**config.mk**
```make
export PLATFORM = asap7
export DESIGN_NAME = mak8_hazard_unit
export DESIGN_NICKNAME = d
export VERILOG_FILES = /design/src/rtl/mak8_pipe_pkg.sv /design/src/rtl/mak8_fwd_select.sv /design/src/rtl/mak8_hazard_unit.sv
export SDC_FILE = /design/constraint.sdc
export NUM_CORES = 1
export LEC_CHECK = 0
export BUFFER_PORTS_ARGS = -buffer_cell BUFx2_ASAP7_75t_R
export CORE_ASPECT_RATIO = 0.6
export CORE_MARGIN = 1.2
export CORE_UTILIZATION = 39
export CORNER = WC
export CTS_BUF_LIST = BUFx4_ASAP7_75t_R BUFx8_ASAP7_75t_R
export CTS_CLUSTER_SIZE = 30
export DETAILED_ROUTE_END_ITERATION = 12
export GPL_TIMING_DRIVEN = 0
export PLACE_DENSITY = 0.76
export SETUP_SLACK_MARGIN = 40.0
export SLEW_MARGIN = 10
export SYNTH_ARGS = -nofsm -noshare
export SYNTH_HDL_FRONTEND = slang
export SYNTH_SLANG_ARGS = --single-unit
```
**constraint.sdc**
```tcl
# times in ps, capacitances in fF
create_clock -name clk -period 446 [get_ports clk]
set_input_delay 44.6 -clock clk [delete_from_list [all_inputs] [get_ports clk]]
set_output_delay 44.6 -clock clk [all_outputs]
set_load 3 [all_outputs]
```
**src/rtl/mak8_pipe_pkg.sv**
```systemverilog
// Shared pipeline definitions for the MAK8 hazard unit: scoreboard entry,
// forward-select codes, event counter width and its saturating increment.
package mak8_pipe_pkg;

   // Register indices are stored zero-extended so one entry type serves any NREGS up to 256
   localparam int unsigned RA_MAX_W = 8;
   localparam int unsigned PERF_W = 16;
   localparam int unsigned FWD_SEL_RF = 0;

   typedef struct packed {
      logic                valid;
      logic [RA_MAX_W-1:0] rd;
      logic                reg_write;
      logic                is_load;
   } sb_entry_t;

   localparam sb_entry_t SB_BUBBLE = '{valid: 1'b0, rd: '0, reg_write: 1'b0, is_load: 1'b0};

   function automatic logic [PERF_W-1:0] sat_inc(input logic [PERF_W-1:0] cnt);
      return (cnt == '1) ? cnt : cnt + 1'b1;
   endfunction

endpackage

```
**src/rtl/mak8_fwd_select.sv**
```systemverilog
// Per-source operand forwarding: finds the youngest in-flight writer of one
// source register, muxes its stage result and flags a not-yet-ready load.
module mak8_fwd_select
   import mak8_pipe_pkg::*;
#(
   parameter int unsigned DATA_W    = 8,
   parameter int unsigned RA_W      = 3,
   parameter int unsigned FWD_DEPTH = 2,
   parameter int unsigned LOAD_LAT  = 1,
   parameter int unsigned SEL_W     = 2
) (
   input  sb_entry_t                        sb [FWD_DEPTH],
   input  logic [RA_W-1:0]                  src,
   input  logic                             src_used,
   input  logic [FWD_DEPTH-1:0][DATA_W-1:0] stage_result,
   input  logic [DATA_W-1:0]                rf_data,
   output logic [SEL_W-1:0]                 sel,
   output logic [DATA_W-1:0]                opnd,
   output logic                             load_hazard
);

   always_comb begin
      sel         = SEL_W'(FWD_SEL_RF);
      opnd        = rf_data;
      load_hazard = 1'b0;
      if (src_used && src != '0) begin
         // Scan oldest to youngest so the youngest match is the one left standing
         for (int unsigned k = FWD_DEPTH; k >= 1; k--) begin
            if (sb[k-1].valid && sb[k-1].reg_write && sb[k-1].rd == RA_MAX_W'(src)) begin
               sel         = SEL_W'(k);
               opnd        = stage_result[k-1];
               load_hazard = sb[k-1].is_load && (k <= LOAD_LAT);
            end
         end
      end
   end

endmodule

```
**src/rtl/mak8_hazard_unit.sv**
```systemverilog
// MAK8 pipeline hazard unit: destination scoreboard, operand forwarding,
// load-use stall and redirect flush. Event counters built only with MAK8_HZD_PERF_EN.
module mak8_hazard_unit
   import mak8_pipe_pkg::*;
#(
   parameter int unsigned DATA_W    = 8,
   parameter int unsigned NREGS     = 8,
   parameter int unsigned FWD_DEPTH = 2,
   parameter int unsigned LOAD_LAT  = 1
) (
   input  logic                                  clk,
   input  logic                                  rst_n,
   input  logic                                  run_en,
   input  logic                                  id_valid,
   input  logic [$clog2(NREGS)-1:0]              id_rs1,
   input  logic [$clog2(NREGS)-1:0]              id_rs2,
   input  logic                                  id_use1,
   input  logic                                  id_use2,
   input  logic [$clog2(NREGS)-1:0]              id_rd,
   input  logic                                  id_reg_write,
   input  logic                                  id_mem_read,
   input  logic                                  ex_redirect,
   input  logic [FWD_DEPTH-1:0][DATA_W-1:0]      stage_result,
   input  logic [DATA_W-1:0]                     rf_data1,
   input  logic [DATA_W-1:0]                     rf_data2,
   output logic                                  stall,
   output logic                                  flush,
   output logic [$clog2(FWD_DEPTH+1)-1:0]        fwd_sel1,
   output logic [$clog2(FWD_DEPTH+1)-1:0]        fwd_sel2,
   output logic [DATA_W-1:0]                     opnd1,
   output logic [DATA_W-1:0]                     opnd2,
   input  logic                                  perf_clr,
   output logic [PERF_W-1:0]                     perf_stall,
   output logic [PERF_W-1:0]                     perf_flush,
   output logic [PERF_W-1:0]                     perf_fwd
);

   localparam int unsigned RA_W  = $clog2(NREGS);
   localparam int unsigned SEL_W = $clog2(FWD_DEPTH + 1);

   // sb[k-1] describes the instruction in stage k
   sb_entry_t sb [FWD_DEPTH];
   logic      hazard1;
   logic      hazard2;

   mak8_fwd_select #(
      .DATA_W    (DATA_W),
      .RA_W      (RA_W),
      .FWD_DEPTH (FWD_DEPTH),
      .LOAD_LAT  (LOAD_LAT),
      .SEL_W     (SEL_W)
   ) u_fwd1 (
      .sb           (sb),
      .src          (id_rs1),
      .src_used     (id_use1),
      .stage_result (stage_result),
      .rf_data      (rf_data1),
      .sel          (fwd_sel1),
      .opnd         (opnd1),
      .load_hazard  (hazard1)
   );

   mak8_fwd_select #(
      .DATA_W    (DATA_W),
      .RA_W      (RA_W),
      .FWD_DEPTH (FWD_DEPTH),
      .LOAD_LAT  (LOAD_LAT),
      .SEL_W     (SEL_W)
   ) u_fwd2 (
      .sb           (sb),
      .src          (id_rs2),
      .src_used     (id_use2),
      .stage_result (stage_result),
      .rf_data      (rf_data2),
      .sel          (fwd_sel2),
      .opnd         (opnd2),
      .load_hazard  (hazard2)
   );

   // Flush is masked during reset; a redirect always wins over a load-use stall
   always_comb begin
      flush = rst_n & run_en & ex_redirect;
      stall = run_en & id_valid & (hazard1 | hazard2) & ~flush;
   end

   always_ff @(posedge clk or negedge rst_n) begin
      if (!rst_n) begin
         for (int unsigned k = 0; k < FWD_DEPTH; k++) sb[k] <= SB_BUBBLE;
      end else if (run_en) begin
         for (int unsigned k = FWD_DEPTH - 1; k >= 1; k--) sb[k] <= sb[k-1];
         if (id_valid && !stall && !flush)
            sb[0] <= '{valid: 1'b1, rd: RA_MAX_W'(id_rd),
                       reg_write: id_reg_write, is_load: id_mem_read};
         else
            sb[0] <= SB_BUBBLE;
      end
   end

`ifdef MAK8_HZD_PERF_EN
   logic [PERF_W-1:0] cnt_stall;
   logic [PERF_W-1:0] cnt_flush;
   logic [PERF_W-1:0] cnt_fwd;

   always_ff @(posedge clk or negedge rst_n) begin
      if (!rst_n) begin
         cnt_stall <= '0;
         cnt_flush <= '0;
         cnt_fwd   <= '0;
      end else if (perf_clr) begin
         cnt_stall <= '0;
         cnt_flush <= '0;
         cnt_fwd   <= '0;
      end else if (run_en) begin
         if (stall) cnt_stall <= sat_inc(cnt_stall);
         if (flush) cnt_flush <= sat_inc(cnt_flush);
         if (fwd_sel1 != '0 || fwd_sel2 != '0) cnt_fwd <= sat_inc(cnt_fwd);
      end
   end

   always_comb begin
      perf_stall = cnt_stall;
      perf_flush = cnt_flush;
      perf_fwd   = cnt_fwd;
   end
`else
   logic unused_perf_clr;

   always_comb begin
      perf_stall      = '0;
      perf_flush      = '0;
      perf_fwd        = '0;
      unused_perf_clr = perf_clr;
   end
`endif

endmodule

```
==> impl_metrics.yaml, run 1 <==
yosys:
  synth_seq_cells: 11
  yosysWarnings: 1
  synthTopCellsByArea: "DFFASRHQNx1, BUFx2, AO222x2, XNOR2x1, XNOR2x2"
  avgSynthCellArea_um2: 0.127
  synth_top_area_share: 0.217
  yosysSeqAreaShare: 0.217
  syn_inst: 151
  yosys.area.top_type: "DFFASRHQNx1"
  ys_types: 25
  syn_area_um2: 19.2
cells_and_area:
  layout_common_cells: "BUFx2, TIELOx1, BUFx6f, AO222x2"
  seqCellArea_um2: 4.17
  largest_register_ffs: 11
  reg_top3: "sb: 11 flops"
  area_delta_synth_final_pct: 68.8
  layout-drive-gt1-share: 0.640
  layout_commonest_cell: "BUFx2"
  multi_input_area_um2: 11.2
  final_core_util: 0.702
  nets: 352
  largest-register: "sb"
  fill_cells: 253
  diodes: 0
critical_path:
  rrSetupSlack_ps: 42
  worstSetupPathType: "reg -> out"
  cp-start-kind: "flop"
  reg2regPathDepth: 6
  critPathMaxStageDelay_ps: 120
  slowest_stage: "DFFASRHQNx1"
  cp_cell_sequence: "XNOR2x2 > OR5x1 > AO21x2 > AO222x2 > BUFx6f"
  cp.required_ps: 401
  cp_max_fo: 8
  worst_setup_path_end_kind: "primary output"
  arrival_ps: 488
clocking:
  clock_sinks: 11
  cts_max_level: 1
  cts_buffers: 3
  clock_path_buffers: 2
  clkLatencyLatePin_ps: 68
  cts_tree: "built"
  cts_root_buf: "BUFx4"
  cts.reportedPaths.clkPinSlew_ps: 24
job:
  cap_violations: 0
timing:
  fin_crit_ps: 533
  period_share: 1.19
  skew_ps: 2.56
  fmax_mhz: 1880
  worstMarginPinSlew_ps: 97.8
  hold_viol_final: 0
  slew_headroom: 0.694
  setup_viol: 21
  holdWs_ps: 1.91
  slew_viol_final: 0
  setup_slack_ps: -86.6
  rsz0062_at_grt: "true"
  finalSetupTns_ps: -1455
floorplan:
  fp.dieW_um: 11.5
  rows: 19
  ios: 121
  coreArea_um2: 46.3
  initial_core_util: 0.416
  die_h_um: 7.84
  dieArea_um2: 89.9
detailed_routing:
  routedWlPerCell_um: 1.77
  dr.first_iter.drc_count: 51
  vias: 1944
  dr.pass1.iters: 2
  ant_nets: 0
  via_per_inst: 5.75
  drcViolationCount: 0
  wl_um: 599
pwr:
  irDropWorstVdd_v: 0.00119
  p_per_area_nw_per_um2: 2900
  p_leak_nw: 456
place:
  gp_congestion: 0.534
  portBuffers: 71
  place_hpwl_um: 484
grt:
  grt_pass1_wl_um: 902
  grt_util_all_layers: 0.0779
  overflow: 0
  grt_pass1_vias: 1901
  grt_max_degree: 14
min_path:
  hold_class: "in -> async"
status:
  violations: "setup timing"
  outcome: "complete, but fails checks"
==> per-layer routing <==
| layer | wire length (um) | global-route usage |
|---|---|---|
| M2 | 212 | 0.165 |
| M3 | 239 | 0.141 |
| M4 | 64 | 0.0349 |
| M5 | 83 | 0.0449 |
| M6 | 0 | 0 |
| M7 | 0 | 0 |
==> Yosys cell counts <==
master / n
BUFx2: 55
AO222x2: 16
DFFASRHQNx1: 11
NAND2x1: 8
INVx1: 7
XNOR2x1: 6
XNOR2x2: 6
XOR2x2: 6
AO32x1: 5
OA21x2: 5
OR5x1: 4
AND3x1: 2
AND4x1: 2
AND5x1: 2
AO21x2: 2
BUFx3: 2
NOR3x2: 2
OA31x2: 2
OR3x1: 2
AO22x1: 1
NOR2x1: 1
OA211x2: 1
OAI21x1: 1
TIEHIx1: 1
TIELOx1: 1
==> cells by family (layout without fill, tap and decap cells) <==
logic type,count (synthesis),in the layout,share of synthesized area
other,2,59,0.00455
AOI/OAI and AO/OA,33,33,0.255
xor gates and xnor gates,18,18,0.155
buffers and inverters,64,155,0.233
DFF,11,11,0.217
and+or+nand+nor,23,24,0.136
==> worst max-delay path: cells and delay by family, from the launching register on <==
family | cells | cell delay [ps]
simple gates | 1 | 73
xor+xnor | 1 | 68
buf+inv | 1 | 30
flops | 1 | 120
compound gates | 2 | 126
==> path summary, 6_finish.rpt <==
kind	from	to
max in group asynchronous	rst_n	sb[11]
worst max register to register	sb[13]	sb[13]
worst min register to register	sb[10]	sb[10]
worst min-delay path	rst_n	sb[2]
min in group clk	id_mem_read	sb[11]
worst max-delay path	sb[13]	opnd1[0]
==> stage by stage <==
step / cells / area (um2) / worst slack (ps) / total power (W)
finish: 338 / 32.5 / -86.6 / 0.0000941
global route: 338 / 32.5 / -99.1 / 0.0000976
CTS: 335 / 31.9 / -84.3 / 0.0000923
detailed placement: 317 / 28.1 / -23.0 / 0.0000665
global placement: 317 / 28.1 / -24.0 / 0.0000662
floorplan: 208 / 21.9 / 25.4 / 0.0000541
==> power by group <==
group	switching (W)	internal (W)	total (W)	leakage (nW)
registers	0.00000270	0.0000194	0.0000222	24.5
logic	0.0000235	0.0000277	0.0000516	425
clock network	0.00000780	0.0000125	0.0000203	6.60
==> what timing repair did <==
item,CTS,global route
pin swaps,17,5
hold buffers,1,0
setup buffers,13,2
cloned,0,1
resized for setup,50,8
setup endpoints to repair,21,26
endpoints found under the hold margin,11,0
==> area by class of cell <==
type,instances,area share
well taps,38,0.0341
multi-input cells,75,0.343
inverters,7,0.00943
flip-flops and latches,11,0.128
clock buffers,4,0.0126
repair buffers,87,0.258
plain buffers,57,0.135
tie cells,59,0.0794
(Power assumes the default switching activity.)
==> run 2: changes to the inputs <==
--- a/config.mk
+++ b/config.mk
@@ -7,7 +7,7 @@
 export LEC_CHECK = 0
 export BUFFER_PORTS_ARGS = -buffer_cell BUFx2_ASAP7_75t_R
 export CORE_ASPECT_RATIO = 0.6
-export CORE_MARGIN = 1.2
+export CORE_MARGIN = 1
 export CORE_UTILIZATION = 39
 export CORNER = WC
 export CTS_BUF_LIST = BUFx4_ASAP7_75t_R BUFx8_ASAP7_75t_R
==> run 2 against run 1 <==
Against the previous run:
- the flow still finishes with violations (setup timing)
- clock skew is 0.097 ps lower
- combinational power is 1% lower
- via count is 3.0% higher
- setup slack worse by 1.0 ps
- routed wire length is 1.0% higher
- total power is 0.10% lower
- sequential share of layout area is 0.064 points higher
- critical path depth stayed put
- largest power group unchanged
- highest routed layer unchanged
==> impl_metrics.yaml, run 2 (synthesis results as in run 1) <==
status:
  outcome: "complete, but fails checks"
  violations: "setup timing"
cells_and_area:
  area_delta_synth_final_pct: 68.0
  fin_cells: 337
  largest-register: "sb"
  diodes: 0
  nets: 351
  reg_top3: "sb: 11 flops"
  final_area_um2: 32.3
  largest_register_ffs: 11
  fill_cells: 248
  layout_common_cells: "BUFx2, TIELOx1, BUFx6f, AO222x2"
  layout-drive-gt1-share: 0.639
  layout_commonest_cell: "BUFx2"
critical_path:
  cp_max_fo: 8
  reg2reg_from: "sb[13]"
  worstSetupPathType: "reg -> out"
  worst_setup_path_end_kind: "primary output"
  startpoint: "sb[15]"
  arrival_ps: 489
  cp.required_ps: 401
  cp-start-kind: "flop"
detailed_routing:
  dr.first_iter.drc_count: 51
  drcViolationCount: 0
  routedWlPerCell_um: 1.80
  wl_um: 605
  ant_nets: 0
  dr.pass1.iters: 4
  vias: 2002
  via_per_inst: 5.94
pwr:
  intPower_w: 0.0000593
  clock_power_share: 0.219
  p_per_area_nw_per_um2: 2910
  irDropWorstVdd_v: 0.00128
  swShare: 0.364
  p_comb_frac: 0.542
  fin_total_pwr_w: 0.0000940
  switching_power_w: 0.0000342
  p_leak_nw: 453
  p_seq_frac: 0.239
place:
  dp_cells: 317
  place_hpwl_um: 480
  portBuffers: 71
  gp_congestion: 0.500
  place_area_um2: 28.1
min_path:
  hold_class: "in -> async"
grt:
  grt_max_degree: 14
  grt_util_all_layers: 0.0850
  overflow: 0
  grt_pass1_wl_um: 912
  grt_pass1_vias: 1854
clocking:
  cts_root_buf: "BUFx4"
  cts_tree: "built"
  clock_path_buffers: 2
  cts_buffers: 3
  clkLatencyLatePin_ps: 69
  cts_max_level: 1
  clock_sinks: 11
  cts.reportedPaths.clkPinSlew_ps: 24
timing:
  period_share: 1.20
  setup_viol: 21
  slew_headroom: 0.690
  fin_crit_ps: 534
  skew_ps: 2.46
  holdWs_ps: 1.77
  slew_viol_final: 0
  setup_slack_ps: -87.7
  hold_viol_final: 0
  fmax_mhz: 1870
  rsz0062_at_grt: "true"
  worstMarginPinSlew_ps: 99.2
floorplan:
  die_h_um: 7.44
  coreArea_um2: 46.3
  rows: 19
  initial_core_util: 0.416
  fp.dieW_um: 11.1
  ios: 121
  dieArea_um2: 82.4
job:
  cap_violations: 0
[run 2: cell count changes in the layout (fill, tap and decap cells not counted)]
| cell | previous run | this run |
|---|---|---|
| BUFx12f | 2 | 0 |
| BUFx2 | 109 | 106 |
| BUFx6f | 24 | 28 |
[run 2: final cells by class]
cell class                 count  area (um2)  area share
tap                           38        1.11      0.0343
inverter                       7       0.306     0.00947
timing repair buffer          86        8.21       0.254
clock buffer                   4       0.408      0.0126
multi-input combinational     75        11.2       0.345
sequential                    11        4.17       0.129
buffer                        57        4.39       0.136
tie                           59        2.58      0.0798
[run 2: repair_timing]
| item | CTS | global route |
|---|---|---|
| setup buffers | 12 | 2 |
| cloned | 0 | 1 |
| pin swaps | 25 | 8 |
| resized for setup | 52 | 10 |
| hold buffers | 1 | 0 |
| endpoints found under the setup margin | 21 | 26 |
| hold endpoints to repair | 11 | 0 |
[run 2: metal layers]
layer	GRT usage	wire, um	up-vias
M1	-	-	737
M7	0	0	-
M2	0.159	187	948
M5	0.0437	64	0
M4	0.0457	82	96
M3	0.170	270	221
M6	0	0	0
[run 2: path summary, 6_finish.rpt]
kind / endpoint / slack, ps / depth (start not counted)
worst max-delay path: opnd1[5] / -88 / 5
worst min-delay path: sb[11] / 2 / 2
worst max register to register: sb[13] / 42 / 6
worst min register to register: sb[1] / 114 / 2
max in group asynchronous: sb[3] / 418 / 2
min in group clk: sb[11] / 33 / 3
[run 2: worst max-delay path, cell delays in order (launching register included)]
cell and delay (ps):
DFFASRHQNx1 121, XNOR2x2 68, OR5x1 71, AO21x2 56
AO222x2 72, BUFx6f 30
[run 2: per-stage QoR]
stage / TNS [ps] / utilization / worst slack (ps)
2_1_floorplan: 0 / - / 25.4
3_5_place_dp: -309 / 0.608 / -20.8
4_1_cts: -1449 / 0.686 / -83.1
5_1_grt: -1669 / 0.699 / -95.2
3_3_place_gp: -315 / 0.608 / -20.5
6_report: -1503 / 0.699 / -87.7
[run 2: power by group through the flow]
stage / Clock, W / Sequential, W / Combinational, W
CTS: 0.0000205 / 0.0000224 / 0.0000492
detailed placement: 0 / 0.0000230 / 0.0000437
global route: 0.0000215 / 0.0000226 / 0.0000529
global placement: 0 / 0.0000229 / 0.0000433
finish: 0.0000206 / 0.0000225 / 0.0000509
floorplan: 0 / 0.0000223 / 0.0000318
==> run 3: changes to the inputs <==
--- a/config.mk
+++ b/config.mk
@@ -5,16 +5,16 @@
 export SDC_FILE = /design/constraint.sdc
 export NUM_CORES = 1
 export LEC_CHECK = 0
-export BUFFER_PORTS_ARGS = -buffer_cell BUFx2_ASAP7_75t_R
 export CORE_ASPECT_RATIO = 0.6
 export CORE_MARGIN = 1
 export CORE_UTILIZATION = 39
 export CORNER = WC
-export CTS_BUF_LIST = BUFx4_ASAP7_75t_R BUFx8_ASAP7_75t_R
+export CTS_BUF_LIST = BUFx8_ASAP7_75t_R
 export CTS_CLUSTER_SIZE = 30
 export DETAILED_ROUTE_END_ITERATION = 12
+export DONT_BUFFER_PORTS = 1
 export GPL_TIMING_DRIVEN = 0
-export PLACE_DENSITY = 0.76
+export PLACE_DENSITY = 0.54
 export SETUP_SLACK_MARGIN = 40.0
 export SLEW_MARGIN = 10
 export SYNTH_ARGS = -nofsm -noshare
==> run 3 against run 2 <==
Against the previous run:
- via count shrank 17%
- sequential share of layout area grew 3.3 points
- register-to-register slack gained 5 ps
- non-clock buffer count shrank 69
- largest power group unchanged
- critical endpoint is now opnd2[5]
- the run still ends with setup timing unresolved
- clock-buffer cell count shrank 1
==> impl_metrics.yaml, run 3 (synthesis results as in run 1) <==
clocking:
  cts_max_level: 1
  cts_root_buf: "BUFx8"
  clock_sinks: 11
  cts.reportedPaths.clkPinSlew_ps: 17
  clock_path_buffers: 2
  cts_buffers: 3
  clkLatencyLatePin_ps: 60
  cts_tree: "built"
critical_path:
  arrival_ps: 453
  critical_path.most_common_cell: "BUFx3"
  path_buf_inv: 2
  slowest_stage: "DFFASRHQNx1"
  cp_top_family: "simple AND/OR/NAND/NOR gates"
  cp_max_fo: 6
  cp-start-kind: "flop"
  critPathMaxStageDelay_ps: 103
  cp.required_ps: 401
  worstSetupPathType: "reg -> out"
  reg2reg_from: "sb[14]"
  cp_cell_sequence: "BUFx3 > XNOR2x1 > OR5x1 > BUFx3 > NOR3x2 > AO222x2"
  timing.rr.end: "sb[14]"
  worst_setup_path_end_kind: "primary output"
  rrSetupSlack_ps: 48
  reg2regPathDepth: 7
detailed_routing:
  dr.pass1.iters: 3
  drcViolationCount: 0
  via_per_inst: 6.21
  ant_nets: 0
  vias: 1671
  routedWlPerCell_um: 2.04
  wl_um: 548
  dr.first_iter.drc_count: 38
timing:
  holdWs_ps: 11.0
  rsz0062_at_grt: "true"
  period_share: 1.12
  skew_ps: 1.29
  fmax_mhz: 2010
  setup_slack_ps: -51.7
  finalSetupTns_ps: -751
  setup_viol: 17
  worstMarginPinSlew_ps: 81.7
  slew_headroom: 0.745
  hold_viol_final: 0
  slew_viol_final: 0
  fin_crit_ps: 498
status:
  outcome: "complete, but fails checks"
  violations: "setup timing"
cells_and_area:
  fill_cells: 268
  layout_commonest_cell: "BUFx2"
  fin_cells: 269
  nets: 283
  layout-drive-gt1-share: 0.524
  largest-register: "sb"
  largest_register_ffs: 11
  area_delta_synth_final_pct: 34.0
  diodes: 0
  layout_common_cells: "BUFx2, TIELOx1, AO222x2, DFFASRHQNx1, TIEHIx1"
  reg_top3: "sb: 11 flops"
  final_area_um2: 25.8
floorplan:
  rows: 19
  die_h_um: 7.44
  initial_core_util: 0.416
  ios: 121
  fp.dieW_um: 11.1
  dieArea_um2: 82.4
  coreArea_um2: 46.3
place:
  gp_congestion: 0.557
  place_area_um2: 23.0
  dpl_worst_slack_ps: 5.45
  dp_cells: 246
  place_hpwl_um: 454
  portBuffers: 0
pwr:
  p_leak_nw: 313
  p_per_area_nw_per_um2: 3370
  irDropWorstVdd_v: 0.00165
grt:
  grt_pass1_wl_um: 821
  grt_pass1_vias: 1675
  grt_max_degree: 12
  overflow: 0
  grt_util_all_layers: 0.0775
job:
  cap_violations: 0
min_path:
  hold_class: "in -> async"
-- run 3: changes by cell type in the layout (fill, tap and decap cells not counted), sizes merged --
| cell | change |
|---|---|
| BUF | -70 |
| INV | +1 |
| NOR3 | +1 |
-- run 3: timing repair --
| item | CTS | global route |
|---|---|---|
| setup endpoints to repair | 21 | 24 |
| hold buffers | 2 | 0 |
| gates resized for setup | 6 | 1 |
| gates cloned | 4 | 0 |
| setup buffers | 10 | 3 |
| pin swaps | 20 | 16 |
| hold endpoints to repair | 11 | 0 |
-- run 3: stage by stage --
stage | util | total power (W)
CTS | 0.552 | 0.0000861
detailed placement | 0.496 | 0.0000562
global placement | 0.496 | 0.0000558
global route | 0.558 | 0.0000895
floorplan | - | 0.0000541
finish | 0.558 | 0.0000870
-- run 3: per-layer routing --
layer / up-vias / global-route usage / wire, um
M1: 604 / - / -
M2: 816 / 0.151 / 180
M3: 183 / 0.137 / 209
M4: 68 / 0.0486 / 88
M5: 0 / 0.0503 / 69
M6: 0 / 0 / 0
M7: - / 0 / 0
-- run 3: layout make-up --
type                       count  area, um2  share of cell area
tie                           59       2.58               0.100
clock inverter                 1     0.0437             0.00170
tap                           38       1.11              0.0430
timing repair buffer          17       1.49              0.0577
buffer                        57       4.37               0.170
inverter                       7      0.306              0.0119
clock buffer                   3      0.525              0.0204
sequential                    11       4.17               0.162
multi-input combinational     76       11.2               0.434
-- run 3: where the power goes --
part / total (W) / switching, W / internal, W
Combinational: 0.0000395 / 0.0000201 / 0.0000191
Clock: 0.0000262 / 0.00000804 / 0.0000181
Sequential: 0.0000214 / 0.00000183 / 0.0000195
-- run 3: how the worst max path moves through the flow --
stage,from,endpoint,depth (start not counted)
finish,sb[4],opnd2[5],6
global route,sb[4],opnd2[5],6
CTS,sb[2],opnd2[5],6
detailed placement,sb[13],opnd1[0],4
global placement,sb[2],opnd1[1],4
floorplan,sb[4],opnd2[0],4
